[src/rtl/disp_pkg.sv]
// Shared display definitions: owner state encoding, digit count, blank codes.
package disp_pkg;

   localparam logic [1:0] S_IDLE = 2'd0;
   localparam logic [1:0] S_OWN0 = 2'd1;
   localparam logic [1:0] S_OWN1 = 2'd2;

   typedef enum logic [1:0] {
      ST_IDLE = S_IDLE,
      ST_OWN0 = S_OWN0,
      ST_OWN1 = S_OWN1
   } own_state_e;

   localparam int        NUM_DIGITS = 6;
   localparam logic [7:0] SEG_BLANK = 8'hFF;
   localparam logic [5:0] SEL_NONE  = 6'h3F;

   // What one scan slot shows: latched at slot start, held for the whole slot
   typedef struct packed {
      logic       show;
      logic [3:0] nib;
   } slot_t;

   // Active-low one-hot digit enable for a digit index
   function automatic logic [5:0] digit_sel(input logic [2:0] idx);
      return ~(6'b000001 << idx);
   endfunction

endpackage

[src/rtl/seg7_hex_decode.sv]
// Hex nibble to active-low seven-segment pattern {g,f,e,d,c,b,a}.
module seg7_hex_decode (
   input  logic [3:0] hex_i,
   output logic [6:0] seg_o
);

   // Pure lookup; shared with other display blocks
   always_comb begin
      seg_o = 7'h7F;
      unique case (hex_i)
         4'h0: seg_o = 7'h40;
         4'h1: seg_o = 7'h79;
         4'h2: seg_o = 7'h24;
         4'h3: seg_o = 7'h30;
         4'h4: seg_o = 7'h19;
         4'h5: seg_o = 7'h12;
         4'h6: seg_o = 7'h02;
         4'h7: seg_o = 7'h78;
         4'h8: seg_o = 7'h00;
         4'h9: seg_o = 7'h10;
         4'hA: seg_o = 7'h08;
         4'hB: seg_o = 7'h03;
         4'hC: seg_o = 7'h46;
         4'hD: seg_o = 7'h21;
         4'hE: seg_o = 7'h06;
         4'hF: seg_o = 7'h0E;
         default: seg_o = 7'h7F;
      endcase
   end

endmodule

[src/rtl/disp_share_sched.sv]
// Shares the 6-digit multiplexed display between a normal source (0) and a
// priority alert source (1): req/gnt arbitration with minimum hold time,
// digit scan with a blanking interval at the start of every slot, and
// optional blinking for the alert source.
module disp_share_sched
   import disp_pkg::*;
#(
   parameter int DIVCLK_CNTMAX_1ms = 49999,
   parameter int BLANK_CYCLES      = 500,
   parameter int HOLD_MS           = 1000,
   parameter int BLINK_MS          = 500
) (
   input  logic        clk_50M,
   input  logic        rst,
   input  logic        req0,
   input  logic [23:0] data0,
   input  logic        req1,
   input  logic [23:0] data1,
   input  logic        blink1,
   output logic        gnt0,
   output logic        gnt1,
   output logic [5:0]  seg_sel,
   output logic [7:0]  seg_led
);

   localparam int DIV_W   = (DIVCLK_CNTMAX_1ms > 0) ? $clog2(DIVCLK_CNTMAX_1ms + 1) : 1;
   localparam int HOLD_W  = (HOLD_MS > 0) ? $clog2(HOLD_MS + 1) : 1;
   localparam int BLINK_W = (BLINK_MS > 1) ? $clog2(BLINK_MS) : 1;

   localparam logic [DIV_W-1:0]   DIV_MAX   = DIV_W'(DIVCLK_CNTMAX_1ms);
   localparam logic [DIV_W-1:0]   BLANK_END = DIV_W'(BLANK_CYCLES);
   localparam logic [HOLD_W-1:0]  HOLD_MAX  = HOLD_W'(HOLD_MS);
   localparam logic [BLINK_W-1:0] BLINK_MAX = BLINK_W'((BLINK_MS > 0) ? BLINK_MS - 1 : 0);
   localparam logic [2:0]         IDX_LAST  = 3'(NUM_DIGITS - 1);

   logic [DIV_W-1:0]   div_q, div_d;
   logic               tick;
   logic [2:0]         idx_q, idx_d;
   logic [BLINK_W-1:0] bcnt_q, bcnt_d;
   logic               phase_q, phase_d;
   logic [HOLD_W-1:0]  hold_q, hold_d;
   logic               hold_done;
   own_state_e         state_q, state_d;
   logic               gnt0_q, gnt1_q;
   slot_t              slot_q, slot_d;
   logic [5:0]         sel_q, sel_d;
   logic [7:0]         led_q, led_d;
   logic [6:0]         dec_seg;

   // Digit view of each requester's data bus
   logic [NUM_DIGITS-1:0][3:0] d0v, d1v;
   assign d0v = data0;
   assign d1v = data1;

   assign hold_done = (hold_q == HOLD_MAX);

   // Timebase: 1 ms tick, digit index and blink phase all advance on the tick
   always_comb begin
      tick    = (div_q == DIV_MAX);
      div_d   = tick ? '0 : div_q + 1'b1;
      idx_d   = idx_q;
      bcnt_d  = bcnt_q;
      phase_d = phase_q;
      if (tick) begin
         idx_d = (idx_q == IDX_LAST) ? '0 : idx_q + 1'b1;
         if (bcnt_q == BLINK_MAX) begin
            bcnt_d  = '0;
            phase_d = ~phase_q;
         end else begin
            bcnt_d = bcnt_q + 1'b1;
         end
      end
   end

   // Ownership arbitration; requester 1 wins ties and may pre-empt once hold is done
   always_comb begin
      state_d = state_q;
      unique case (state_q)
         ST_IDLE: begin
            if (req1)      state_d = ST_OWN1;
            else if (req0) state_d = ST_OWN0;
         end
         ST_OWN0: begin
            if (!req0)                state_d = req1 ? ST_OWN1 : ST_IDLE;
            else if (req1 && hold_done) state_d = ST_OWN1;
         end
         ST_OWN1: begin
            if (!req1) state_d = req0 ? ST_OWN0 : ST_IDLE;
         end
         default: state_d = ST_IDLE;
      endcase
   end

   // Hold timer restarts on every state entry and saturates at the hold limit
   always_comb begin
      hold_d = hold_q;
      if (state_d != state_q)       hold_d = '0;
      else if (tick && !hold_done)  hold_d = hold_q + 1'b1;
   end

   // Slot latch: owner, nibble and blink decision are frozen at slot start so an
   // ownership change mid-slot never tears the digit being shown
   always_comb begin
      slot_d = slot_q;
      if (tick) begin
         unique case (state_d)
            ST_OWN0: begin
               slot_d.show = 1'b1;
               slot_d.nib  = d0v[idx_d];
            end
            ST_OWN1: begin
               slot_d.show = !(blink1 && phase_d);
               slot_d.nib  = d1v[idx_d];
            end
            default: begin
               slot_d.show = 1'b0;
               slot_d.nib  = '0;
            end
         endcase
      end
   end

   seg7_hex_decode u_dec (
      .hex_i (slot_d.nib),
      .seg_o (dec_seg)
   );

   // Pin values computed from next-state so the registered pins line up with the counters
   always_comb begin
      sel_d = SEL_NONE;
      led_d = SEG_BLANK;
      if (slot_d.show && (state_d != ST_IDLE) && (div_d >= BLANK_END)) begin
         sel_d = digit_sel(idx_d);
         led_d = {1'b1, dec_seg};
      end
   end

   // Ownership state, hold timer and grants (grants trail the state by one clock)
   always_ff @(posedge clk_50M) begin
      if (!rst) begin
         state_q <= ST_IDLE;
         hold_q  <= '0;
         gnt0_q  <= 1'b0;
         gnt1_q  <= 1'b0;
      end else begin
         state_q <= state_d;
         hold_q  <= hold_d;
         gnt0_q  <= (state_q == ST_OWN0);
         gnt1_q  <= (state_q == ST_OWN1);
      end
   end

   // Scan timebase, slot latch and registered display pins
   always_ff @(posedge clk_50M) begin
      if (!rst) begin
         div_q   <= '0;
         idx_q   <= '0;
         bcnt_q  <= '0;
         phase_q <= 1'b0;
         slot_q  <= '0;
         sel_q   <= SEL_NONE;
         led_q   <= SEG_BLANK;
      end else begin
         div_q   <= div_d;
         idx_q   <= idx_d;
         bcnt_q  <= bcnt_d;
         phase_q <= phase_d;
         slot_q  <= slot_d;
         sel_q   <= sel_d;
         led_q   <= led_d;
      end
   end

   assign gnt0    = gnt0_q;
   assign gnt1    = gnt1_q;
   assign seg_sel = sel_q;
   assign seg_led = led_q;

endmodule

[config.mk]
export PLATFORM = ihp-sg13g2
export DESIGN_NAME = disp_share_sched
export DESIGN_NICKNAME = d
export VERILOG_FILES = /design/src/rtl/disp_pkg.sv /design/src/rtl/seg7_hex_decode.sv /design/src/rtl/disp_share_sched.sv
export SDC_FILE = /design/constraint.sdc
export NUM_CORES = 1
export LEC_CHECK = 0
export ABC_AREA = 0
export BUFFER_PORTS_ARGS = -buffer_cell sg13g2_buf_4
export CELL_PAD_IN_SITES_DETAIL_PLACEMENT = 0
export CELL_PAD_IN_SITES_GLOBAL_PLACEMENT = 1
export CORE_MARGIN = 20
export CORE_UTILIZATION = 35
export CTS_BUF_LIST = sg13g2_buf_4 sg13g2_buf_8
export CTS_CLUSTER_DIAMETER = 60
export DETAILED_ROUTE_END_ITERATION = 7
export HOLD_SLACK_MARGIN = 0.15
export PLACE_DENSITY_LB_ADDON = 0.1
export RECOVER_POWER = 50
export SYNTH_ARGS = -nofsm -noshare
export SYNTH_HDL_FRONTEND = slang
export SYNTH_SLANG_ARGS = --single-unit
[constraint.sdc]
create_clock -name clk_50M -period 2.4 [get_ports clk_50M]
set_input_delay 0.24 -clock clk_50M [delete_from_list [all_inputs] [get_ports clk_50M]]
set_output_delay 0.24 -clock clk_50M [all_outputs]
set_load 0.005 [all_outputs]
==> results.py, run 1 <==
metrics = {
    "outcome": {
        "status": "complete, but fails checks",
        "violations": "fanout limit",
    },
    "global_routing": {
        "grt_pass1_wl_mm": 22.4,
        "track_usage": 0.0638,
        "use_metal3": 0.103,
        "grt_overflow": 0,
        "grt_pass1_vias": 3383,
        "antenna_found_initial": 0,
        "grt_start_max_net_pins": 17,
        "grtUsagemetal4": 0,
        "busiest_layer": "Metal2",
        "use_metal2": 0.158,
    },
    "die": {
        "die_x_um": 179,
        "die_y_um": 179,
        "core_area_mm2": 0.0189,
        "ios": 69,
        "die_area_mm2": 0.0321,
        "fp-row-count": 36,
        "initial_core_util": 0.359,
        "taps": 0,
    },
    "route": {
        "route.metal4.wl_um": 304,
        "num_vias": 3309,
        "post-route-drc-count": 0,
        "wl_mm": 14.6,
        "dr.first_iter.drc_count": 146,
        "detail_route.wl_per_cell_um": 24.9,
        "routed-wl-metal3_mm": 6.66,
        "first_pass_iters": 4,
        "drt-metal2-wl_mm": 7.66,
        "viasPerCell": 5.65,
        "ant_nets": 0,
    },
    "yosys": {
        "synth_area_mm2": 0.00677,
        "yosysTopAreaCell": "dfrbpq_1",
        "ys_types": 35,
        "synthTopCellsByCount": "nor2_1, dfrbpq_1, nand3_1",
        "syn_inst": 435,
        "synth-seq-cells": 61,
        "synth-seq-area-share": 0.441,
        "synthMostInstantiatedCell": "nor2_1",
        "syn_area_per_cell_um2": 15.6,
        "synth_top_flop_cell": "dfrbpq_1",
        "synthTopCellsByArea": "dfrbpq_1, nor2_1, nand3_1, xor2_1, mux2_1",
        "yosysWarningCount": 1,
        "synth_top_cell_area_share": 0.441,
    },
    "critical_path": {
        "r2r_cells": 12,
        "path_max_fanout": 6,
        "r2r_slack_ns": 0.25,
        "cp.arrival_ns": 2.24,
        "cp-end-kind": "flip-flop",
        "required_ns": 2.49,
        "timing.rr.start": "div_q[10]$_SDFF_PN0_",
        "path_class": "reg2reg",
        "r2r-end": "seg_led[5]$_SDFF_PN1_",
        "cp-start-kind": "flip-flop",
    },
    "power": {
        "cellPowerDensity_mw_per_mm2": 266,
        "static-leakage-power_nw": 679,
        "ir_drop_v": 0.0111,
    },
    "timing": {
        "drv_fanout": 1,
        "setup_viol": 0,
        "finalCritPeriodShare": 0.895,
        "worst_slack_ns": 0.253,
        "grt_setup_unrepaired": "false",
        "tns_ns": 0,
        "worst_slew_pin_slew_ns": 0.401,
        "fin_skew_ns": 0.0115,
        "max_slew_margin": 0.840,
        "clock.fmax_mhz": 466,
        "slew_viol_final": 0,
        "hold_viol_final": 0,
        "period_needed_ns": 2.15,
    },
    "clocking": {
        "ctsResizeCount": 0,
        "path_clk_slew_ns": 0.03,
        "cts_tree": "done",
        "cts_hold_buf": 0,
        "cts_root_buf": "buf_8",
        "clock_latency_ns": 0.23,
        "postCtsSetupBuffers": 0,
        "clock_path_buffers": 2,
        "numCtsBuffers": 17,
        "cts.sinks": 61,
        "htree_levels": 4,
    },
    "placement": {
        "gp_congestion": 0.467,
        "hpwlAfterDp_mm": 11.9,
        "postPlaceCellArea_mm2": 0.00814,
        "pre_cts_ws_ns": 0.254,
        "io_buffers": 67,
    },
    "final_layout": {
        "final_nets": 638,
        "final_area_mm2": 0.00855,
        "diodes": 0,
        "area_growth_pct": 26.1,
        "drive_gt1_frac": 0.133,
    },
    "hold_path": {
        "hold_end": "slot_q[4]$_SDFF_PN0_",
        "hold_path_depth": 2,
        "hold_class": "in2reg",
        "min_from": "rst",
    },
    "job": {
        "cap_viol_max_count": 0,
    },
}
==> per-layer routing <==
metal   part of all wire  up-vias
Metal4             0.021        0
Metal5                 0        -
Metal1                 -     1796
Metal3              0.46       54
Metal2              0.52     1459
==> worst max-delay path, cell delays in order, from the launching register on <==
cell and delay [ns]:
dfrbpq_1 0.22, or3_1 0.20, or4_1 0.26, or3_1 0.25, buf_1 0.14, o21ai_1 0.13
nor4_1 0.08, a221oi_1 0.18, o21ai_1 0.10, buf_1 0.14, nor2_2 0.13, nand2b_1 0.10
nand3_1 0.08
==> through the flow <==
step / total power, W / util / hold slack (ns) / std cells
2_1_floorplan: 0.00141 / - / 0.305 / 496
3_3_place_gp: 0.00147 / 0.431 / 0.324 / 566
3_5_place_dp: 0.00148 / 0.431 / 0.321 / 566
4_1_cts: 0.00230 / 0.453 / 0.175 / 586
5_1_grt: 0.00236 / 0.453 / 0.213 / 586
6_report: 0.00227 / 0.453 / 0.216 / 586
==> placed cells by master (no fill, tap or decap), drive strengths merged, types with 6 or more instances in the layout <==
master	n
tiehi	62
nand4	11
dlygate4sd2	15
nor2	65
a21oi	19
o21ai	17
dfrbpq	61
mux2	15
xnor2	16
inv	15
and2	21
and3	8
a221oi	12
nand2	31
xor2	20
a22oi	9
buf	102
nand2b	6
nand3	36
nor3	12
a21o	6
nor2b	10
==> cells by family (layout without fill, tap and decap cells) <==
kind of cell	Yosys count	count (layout)	synth area share
buf+inv	42	132	0.0533
simple gates	217	217	0.286
flops	61	61	0.441
xor+xnor	36	36	0.0771
mux	15	15	0.0402
other cells	1	62	0.00107
compound gates	63	63	0.101
==> state kept, by name (all words and copies together), names as in the netlist <==
| register | count |
|---|---|
| hold_q | 10 |
| div_q | 16 |
| slot_q | 5 |
| seg_sel | 6 |
| gnt0 | 1 |
| state_q | 2 |
| idx_q | 3 |
| seg_led | 7 |
| bcnt_q | 9 |
| phase_q | 1 |
| gnt1 | 1 |
==> how the worst max path moves through the flow <==
| stage | from | end | slack (ns) |
|---|---|---|---|
| after floorplan | div_q[10]$_SDFF_PN0_ | seg_led[3]$_SDFF_PN1_ | 0.61 |
| after global placement | div_q[10]$_SDFF_PN0_ | seg_led[5]$_SDFF_PN1_ | 0.26 |
| after detailed placement | hold_q[0]$_SDFFE_PP0P_ | seg_sel[2]$_SDFF_PN1_ | 0.25 |
| after CTS | hold_q[0]$_SDFFE_PP0P_ | seg_sel[2]$_SDFF_PN1_ | 0.23 |
| after global routing | hold_q[0]$_SDFFE_PP0P_ | seg_sel[2]$_SDFF_PN1_ | 0.06 |
| final | div_q[10]$_SDFF_PN0_ | seg_led[5]$_SDFF_PN1_ | 0.25 |
==> report_power, final <==
part	switching [W]	internal [W]	total, W
combinational	0.0000472	0.0000575	0.000105
clock	0.000292	0.000517	0.000810
sequential	0.00000508	0.00135	0.00136
total	0.000345	0.00193	0.00227
==> area by class of cell <==
type                       instances  area, um2
clock inverter                     3       16.3
tie                               62        450
clock buffer                      17        401
multi-input combinational        331       3420
fill                            1172      10300
sequential                        61       2990
inverter                          12       65.3
timing repair buffer             100       1210
(Power assumes the default switching activity.)
==> inputs of run 2 (changes only) <==
--- a/config.mk
+++ b/config.mk
@@ -6,7 +6,7 @@
 export NUM_CORES = 1
 export LEC_CHECK = 0
 export ABC_AREA = 0
-export BUFFER_PORTS_ARGS = -buffer_cell sg13g2_buf_4
+export BUFFER_PORTS_ARGS = -buffer_cell sg13g2_buf_2
 export CELL_PAD_IN_SITES_DETAIL_PLACEMENT = 0
 export CELL_PAD_IN_SITES_GLOBAL_PLACEMENT = 1
 export CORE_MARGIN = 20
@@ -17,6 +17,7 @@
 export HOLD_SLACK_MARGIN = 0.15
 export PLACE_DENSITY_LB_ADDON = 0.1
 export RECOVER_POWER = 50
+export REMOVE_ABC_BUFFERS = 1
 export SYNTH_ARGS = -nofsm -noshare
 export SYNTH_HDL_FRONTEND = slang
 export SYNTH_SLANG_ARGS = --single-unit
==> constraint.sdc (replaced) <==
create_clock -name clk_50M -period 1.8 [get_ports clk_50M]
set_input_delay 0.18 -clock clk_50M [delete_from_list [all_inputs] [get_ports clk_50M]]
set_output_delay 0.18 -clock clk_50M [all_outputs]
set_load 0.005 [all_outputs]
==> run 2 against run 1 <==
  * The run ends with fanout limit, setup timing unresolved
  * Die area unchanged
  * Sequential power increased by 33%
  * Register-to-register slack got worse by 0.36 ns
  * Fmax increased by 12%
  * Total power increased by 33%
  * Largest power group unchanged
==> results.py, run 2 (synthesized netlist as in run 1, its figures left out) <==
metrics = {
    "die": {
        "taps": 0,
        "core_area_mm2": 0.0189,
        "die_y_um": 179,
        "fp-row-count": 36,
        "initial_core_util": 0.359,
        "die_area_mm2": 0.0321,
        "die_x_um": 179,
        "ios": 69,
    },
    "critical_path": {
        "r2r_slack_ns": -0.11,
        "crit_path_end": "seg_led[0]$_SDFF_PN1_",
        "path_max_fanout": 8,
        "cp.arrival_ns": 2.01,
        "cp.depth": 12,
        "critPathBufInv": 2,
        "crit_path_frequent_cell": "o21ai_1",
        "slowest_delay_ns": 0.28,
        "cp-start-kind": "flip-flop",
        "r2r_cells": 12,
        "path_class": "reg2reg",
        "timing.rr.start": "div_q[13]$_SDFF_PN0_",
        "cp_top_family": "simple AND/OR/NAND/NOR gates",
        "r2r-end": "seg_led[0]$_SDFF_PN1_",
        "required_ns": 1.90,
        "cp-startpoint": "div_q[13]$_SDFF_PN0_",
        "crit_slowest_cell": "or4_1",
        "worstPathCellList": "nand2b_2 -> or4_1 -> or3_1 -> o21ai_1 -> nor4_2 -> a221oi_1 -> o21ai_1 -> buf_8 -> buf_1 -> nor2_1 -> o21ai_1 -> o21ai_1",
        "cp-end-kind": "flip-flop",
    },
    "final_layout": {
        "nFillCells": 1181,
        "diodes": 0,
        "final_cell_mix": "buf_1, buf_2, tiehi",
        "finish.utilization": 0.490,
        "multiInputGateArea_mm2": 0.00350,
        "largest_reg_flops": 16,
        "area_growth_pct": 36.6,
        "regMostFlops": "div_q",
        "drive_gt1_frac": 0.188,
        "reg_top3": "div_q: 16 flops, hold_q: 10 flops, bcnt_q: 9 flops",
        "seqCellArea_mm2": 0.00299,
        "final_common_cell": "buf_1",
        "final_nets": 754,
    },
    "timing": {
        "worst_slack_ns": -0.112,
        "fin_skew_ns": 0.00285,
        "max_slew_margin": 0.870,
        "finalCritPeriodShare": 1.06,
        "clock.fmax_mhz": 523,
        "grt_setup_unrepaired": "true",
        "period_needed_ns": 1.91,
        "setup_viol": 12,
        "slew_viol_final": 0,
        "hold_viol_final": 0,
        "drv_fanout": 1,
        "worst_slew_pin_slew_ns": 0.327,
    },
    "route": {
        "wl_mm": 15.6,
        "dr.first_iter.drc_count": 118,
        "post-route-drc-count": 0,
        "drt-metal2-wl_mm": 7.68,
        "route.metal4.wl_um": 376,
        "num_vias": 3690,
        "ant_nets": 0,
        "routed-wl-metal3_mm": 7.56,
        "detail_route.wl_per_cell_um": 22.2,
        "viasPerCell": 5.26,
        "first_pass_iters": 4,
    },
    "global_routing": {
        "grt_pass1_wl_mm": 24.7,
        "grt_overflow": 0,
        "antenna_found_initial": 0,
        "grt_pass1_vias": 3987,
        "busiest_layer": "Metal2",
        "use_metal3": 0.120,
        "grtUsagemetal4": 0.00129,
        "use_metal2": 0.157,
        "grt_start_max_net_pins": 17,
        "track_usage": 0.0686,
    },
    "clocking": {
        "clock_latency_ns": 0.23,
        "htree_levels": 4,
        "cts_hold_buf": 0,
        "cts.sinks": 61,
        "path_clk_slew_ns": 0.03,
        "cts_tree": "done",
        "cts_root_buf": "buf_8",
        "numCtsBuffers": 17,
        "clock_path_buffers": 2,
    },
    "placement": {
        "io_buffers": 67,
        "gp_congestion": 0.479,
        "hpwlAfterDp_mm": 12.3,
        "pre_cts_ws_ns": -0.162,
    },
    "power": {
        "cellPowerDensity_mw_per_mm2": 327,
        "static-leakage-power_nw": 634,
        "ir_drop_v": 0.00407,
    },
    "outcome": {
        "violations": "fanout limit, setup timing",
        "status": "complete, but fails checks",
    },
    "job": {
        "cap_viol_max_count": 0,
    },
    "hold_path": {
        "min_from": "rst",
        "hold_class": "in2reg",
    },
}
-- run 2: cell types whose count changed in the layout (fill, tap and decap cells not counted), sizes merged --
| cell | change |
|---|---|
| buf | +131 |
| dlygate4sd2 | -15 |
-- run 2: through the flow --
| stage | hold slack (ns) | instance area, um2 | total power [W] | setup TNS, ns | cells |
|---|---|---|---|---|---|
| after floorplan | 0.267 | 6920 | 0.00188 | -3.83 | 466 |
| after global placement | 0.319 | 8400 | 0.00195 | -1.17 | 642 |
| after detailed placement | 0.322 | 8400 | 0.00195 | -1.61 | 642 |
| after CTS | 0.188 | 9190 | 0.00306 | -1.06 | 694 |
| after global routing | 0.252 | 9260 | 0.00313 | -3.10 | 702 |
| final | 0.259 | 9260 | 0.00302 | -0.811 | 702 |
-- run 2: final cells by class --
cell class | count | share of cell area
Clock inverter | 3 | 0.00176
Multi-Input combinational cell | 331 | 0.378
Sequential cell | 61 | 0.323
Clock buffer | 17 | 0.0433
Inverter | 12 | 0.00706
Timing Repair Buffer | 216 | 0.198
Tie cell | 62 | 0.0486
-- run 2: timing repair --
item / 4_1_cts / 5_1_grt
endpoints found under the hold margin: 0 / 0
gates cloned: 0 / 0
setup buffers: 33 / 12
setup endpoints to repair: 16 / 25
resized for setup: 25 / 16
pin swaps: 36 / 25
-- run 2: per-layer routing --
layer   share of wire  vias up
Metal3           0.48       56
Metal5              0        -
Metal4          0.024        0
Metal1              -     2024
Metal2           0.49     1610
-- run 2: worst min-delay path by stage --
stage,to,slack [ns],depth (start not counted)
floorplan,gnt1$_SDFF_PN0_,0.27,1
global placement,bcnt_q[7]$_SDFFE_PN0P_,0.32,2
detailed placement,hold_q[9]$_SDFFE_PP0P_,0.32,2
CTS,gnt1$_SDFF_PN0_,0.19,2
global route,idx_q[2]$_SDFF_PN0_,0.25,2
finish,state_q[1]$_SDFF_PN0_,0.26,2
-- run 2: power by group --
part | switching (W) | internal, W
logic | 0.0000677 | 0.0000550
clock network | 0.000403 | 0.000690
registers | 0.00000445 | 0.00180
==> inputs of run 3 (changes only) <==
--- a/config.mk
+++ b/config.mk
@@ -15,6 +15,7 @@
 export CTS_CLUSTER_DIAMETER = 60
 export DETAILED_ROUTE_END_ITERATION = 7
 export HOLD_SLACK_MARGIN = 0.15
+export MAX_ROUTING_LAYER = Metal4
 export PLACE_DENSITY_LB_ADDON = 0.1
 export RECOVER_POWER = 50
 export REMOVE_ABC_BUFFERS = 1
==> run 3 against run 2 <==
  * The flow still finishes with violations (fanout limit, setup timing)
  * Clock power about the same
  * Critical path depth unchanged
  * Design area up 0.16%
  * Final cell count unchanged
  * Largest cell class unchanged
  * Non-clock buffer count unchanged
==> results.py, run 3 (synthesized netlist as in run 1, its figures left out) <==
metrics = {
    "hold_path": {
        "hold_path_depth": 2,
        "hold_end": "state_q[1]$_SDFF_PN0_",
        "min_from": "rst",
        "hold_class": "in2reg",
    },
    "timing": {
        "period_needed_ns": 1.91,
        "setup_viol": 12,
        "fin_skew_ns": 0.00371,
        "worst_slack_ns": -0.109,
        "slew_viol_final": 0,
        "worst_slew_pin_slew_ns": 0.333,
        "hold_viol_final": 0,
        "drv_fanout": 1,
        "tns_ns": -0.769,
        "grt_setup_unrepaired": "true",
        "finalCritPeriodShare": 1.06,
        "max_slew_margin": 0.867,
        "clock.fmax_mhz": 524,
    },
    "critical_path": {
        "cp-end-kind": "flip-flop",
        "cp_top_family": "simple AND/OR/NAND/NOR gates",
        "cp-start-kind": "flip-flop",
        "r2r_slack_ns": -0.11,
        "crit_path_frequent_cell": "o21ai_1",
        "r2r_cells": 12,
        "crit_slowest_cell": "or4_1",
        "slowest_delay_ns": 0.28,
        "path_class": "reg2reg",
        "timing.rr.start": "div_q[13]$_SDFF_PN0_",
        "cp.arrival_ns": 2.01,
        "critPathBufInv": 2,
        "required_ns": 1.90,
        "r2r-end": "seg_led[0]$_SDFF_PN1_",
        "worstPathCellList": "nand2b_2 -> or4_1 -> or3_1 -> o21ai_1 -> nor4_2 -> a221oi_1 -> o21ai_1 -> buf_8 -> buf_1 -> nor2_1 -> o21ai_1 -> o21ai_1",
        "path_max_fanout": 8,
    },
    "clocking": {
        "numCtsBuffers": 17,
        "htree_levels": 4,
        "cts_tree": "done",
        "clock_latency_ns": 0.23,
        "cts_root_buf": "buf_8",
        "clock_path_buffers": 2,
        "cts.sinks": 61,
        "cts_hold_buf": 0,
        "path_clk_slew_ns": 0.03,
    },
    "power": {
        "cellPowerDensity_mw_per_mm2": 327,
        "ir_drop_v": 0.00408,
        "static-leakage-power_nw": 634,
    },
    "final_layout": {
        "final_common_cell": "buf_1",
        "nFillCells": 1180,
        "regMostFlops": "div_q",
        "diodes": 0,
        "drive_gt1_frac": 0.188,
        "largest_reg_flops": 16,
        "reg_top3": "div_q: 16 flops, hold_q: 10 flops, bcnt_q: 9 flops",
        "area_growth_pct": 36.9,
        "final_nets": 754,
        "final_cell_mix": "buf_1, buf_2, tiehi",
    },
    "outcome": {
        "violations": "fanout limit, setup timing",
        "status": "complete, but fails checks",
    },
    "die": {
        "core_area_mm2": 0.0189,
        "die_area_mm2": 0.0321,
        "fp-row-count": 36,
        "taps": 0,
        "die_x_um": 179,
        "die_y_um": 179,
        "initial_core_util": 0.359,
        "ios": 69,
    },
    "global_routing": {
        "antenna_found_initial": 0,
        "grt_overflow": 0,
        "grt_start_max_net_pins": 17,
        "grt_pass1_wl_mm": 24.8,
        "grt_pass1_vias": 4008,
        "track_usage": 0.0953,
    },
    "placement": {
        "hpwlAfterDp_mm": 12.3,
        "pre_cts_ws_ns": -0.162,
        "gp_congestion": 0.591,
        "io_buffers": 67,
    },
    "job": {
        "cap_viol_max_count": 0,
    },
    "route": {
        "first_pass_iters": 4,
        "ant_nets": 0,
        "dr.first_iter.drc_count": 106,
        "post-route-drc-count": 0,
        "viasPerCell": 5.28,
        "num_vias": 3706,
        "detail_route.wl_per_cell_um": 22.3,
        "wl_mm": 15.7,
    },
}
-- run 3: worst register-to-register path, stage by stage, from the launching register on --
cell and delay (ns):
dfrbpq_1 0.17, nand2b_2 0.11, or4_1 0.28, or3_1 0.22
o21ai_1 0.19, nor4_2 0.09, a221oi_1 0.18, o21ai_1 0.10
buf_8 0.11, buf_1 0.08, nor2_1 0.10, o21ai_1 0.08
o21ai_1 0.08
-- run 3: timing repair --
| item | in CTS | in global routing |
|---|---|---|
| setup buffers | 33 | 12 |
| gates resized for setup | 25 | 17 |
| pin swaps | 36 | 24 |
| setup endpoints to repair | 16 | 25 |
-- run 3: power by group --
| group | internal [W] | switching (W) | total, W |
|---|---|---|---|
| combinational | 0.0000550 | 0.0000679 | 0.000123 |
| clock | 0.000690 | 0.000406 | 0.00110 |
| sequential | 0.00180 | 0.00000445 | 0.00181 |
| total | 0.00255 | 0.000479 | 0.00303 |
-- run 3: layer usage --
metal / global-route usage / part of all wire / wire length [um]
Metal2: 0.157 / 0.49 / 7720
Metal3: 0.120 / 0.48 / 7590
Metal4: 0.00129 / 0.023 / 354
Metal5: - / 0 / 0
-- run 3: layout make-up --
class	instances	area, um2	area share
multi-input combinational	331	3500	0.378
tie	62	450	0.0485
timing repair buffer	216	1850	0.199
clock inverter	3	16.3	0.00176
clock buffer	17	401	0.0432
sequential	61	2990	0.323
inverter	12	65.3	0.00705
-- run 3: worst max path at each step --
stage	depth (start not counted)	slack, ns	endpoint	startpoint
floorplan	10	-0.53	seg_led[3]$_SDFF_PN1_	div_q[10]$_SDFF_PN0_
global placement	12	-0.13	seg_led[4]$_SDFF_PN1_	div_q[10]$_SDFF_PN0_
detailed placement	12	-0.16	seg_led[4]$_SDFF_PN1_	div_q[11]$_SDFF_PN0_
CTS	13	-0.08	seg_led[0]$_SDFF_PN1_	div_q[10]$_SDFF_PN0_
global route	13	-0.24	seg_led[3]$_SDFF_PN1_	div_q[12]$_SDFF_PN0_
finish	12	-0.11	seg_led[0]$_SDFF_PN1_	div_q[13]$_SDFF_PN0_
-- run 3: through the flow --
step	hold WS, ns	cell area (um2)	power [W]	utilization	cells
after floorplan	0.267	6920	0.00188	-	466
after global placement	0.319	8400	0.00195	0.445	642
after detailed placement	0.322	8400	0.00195	0.445	642
after CTS	0.188	9190	0.00306	0.487	694
after global routing	0.252	9270	0.00313	0.491	702
final	0.261	9270	0.00303	0.491	702
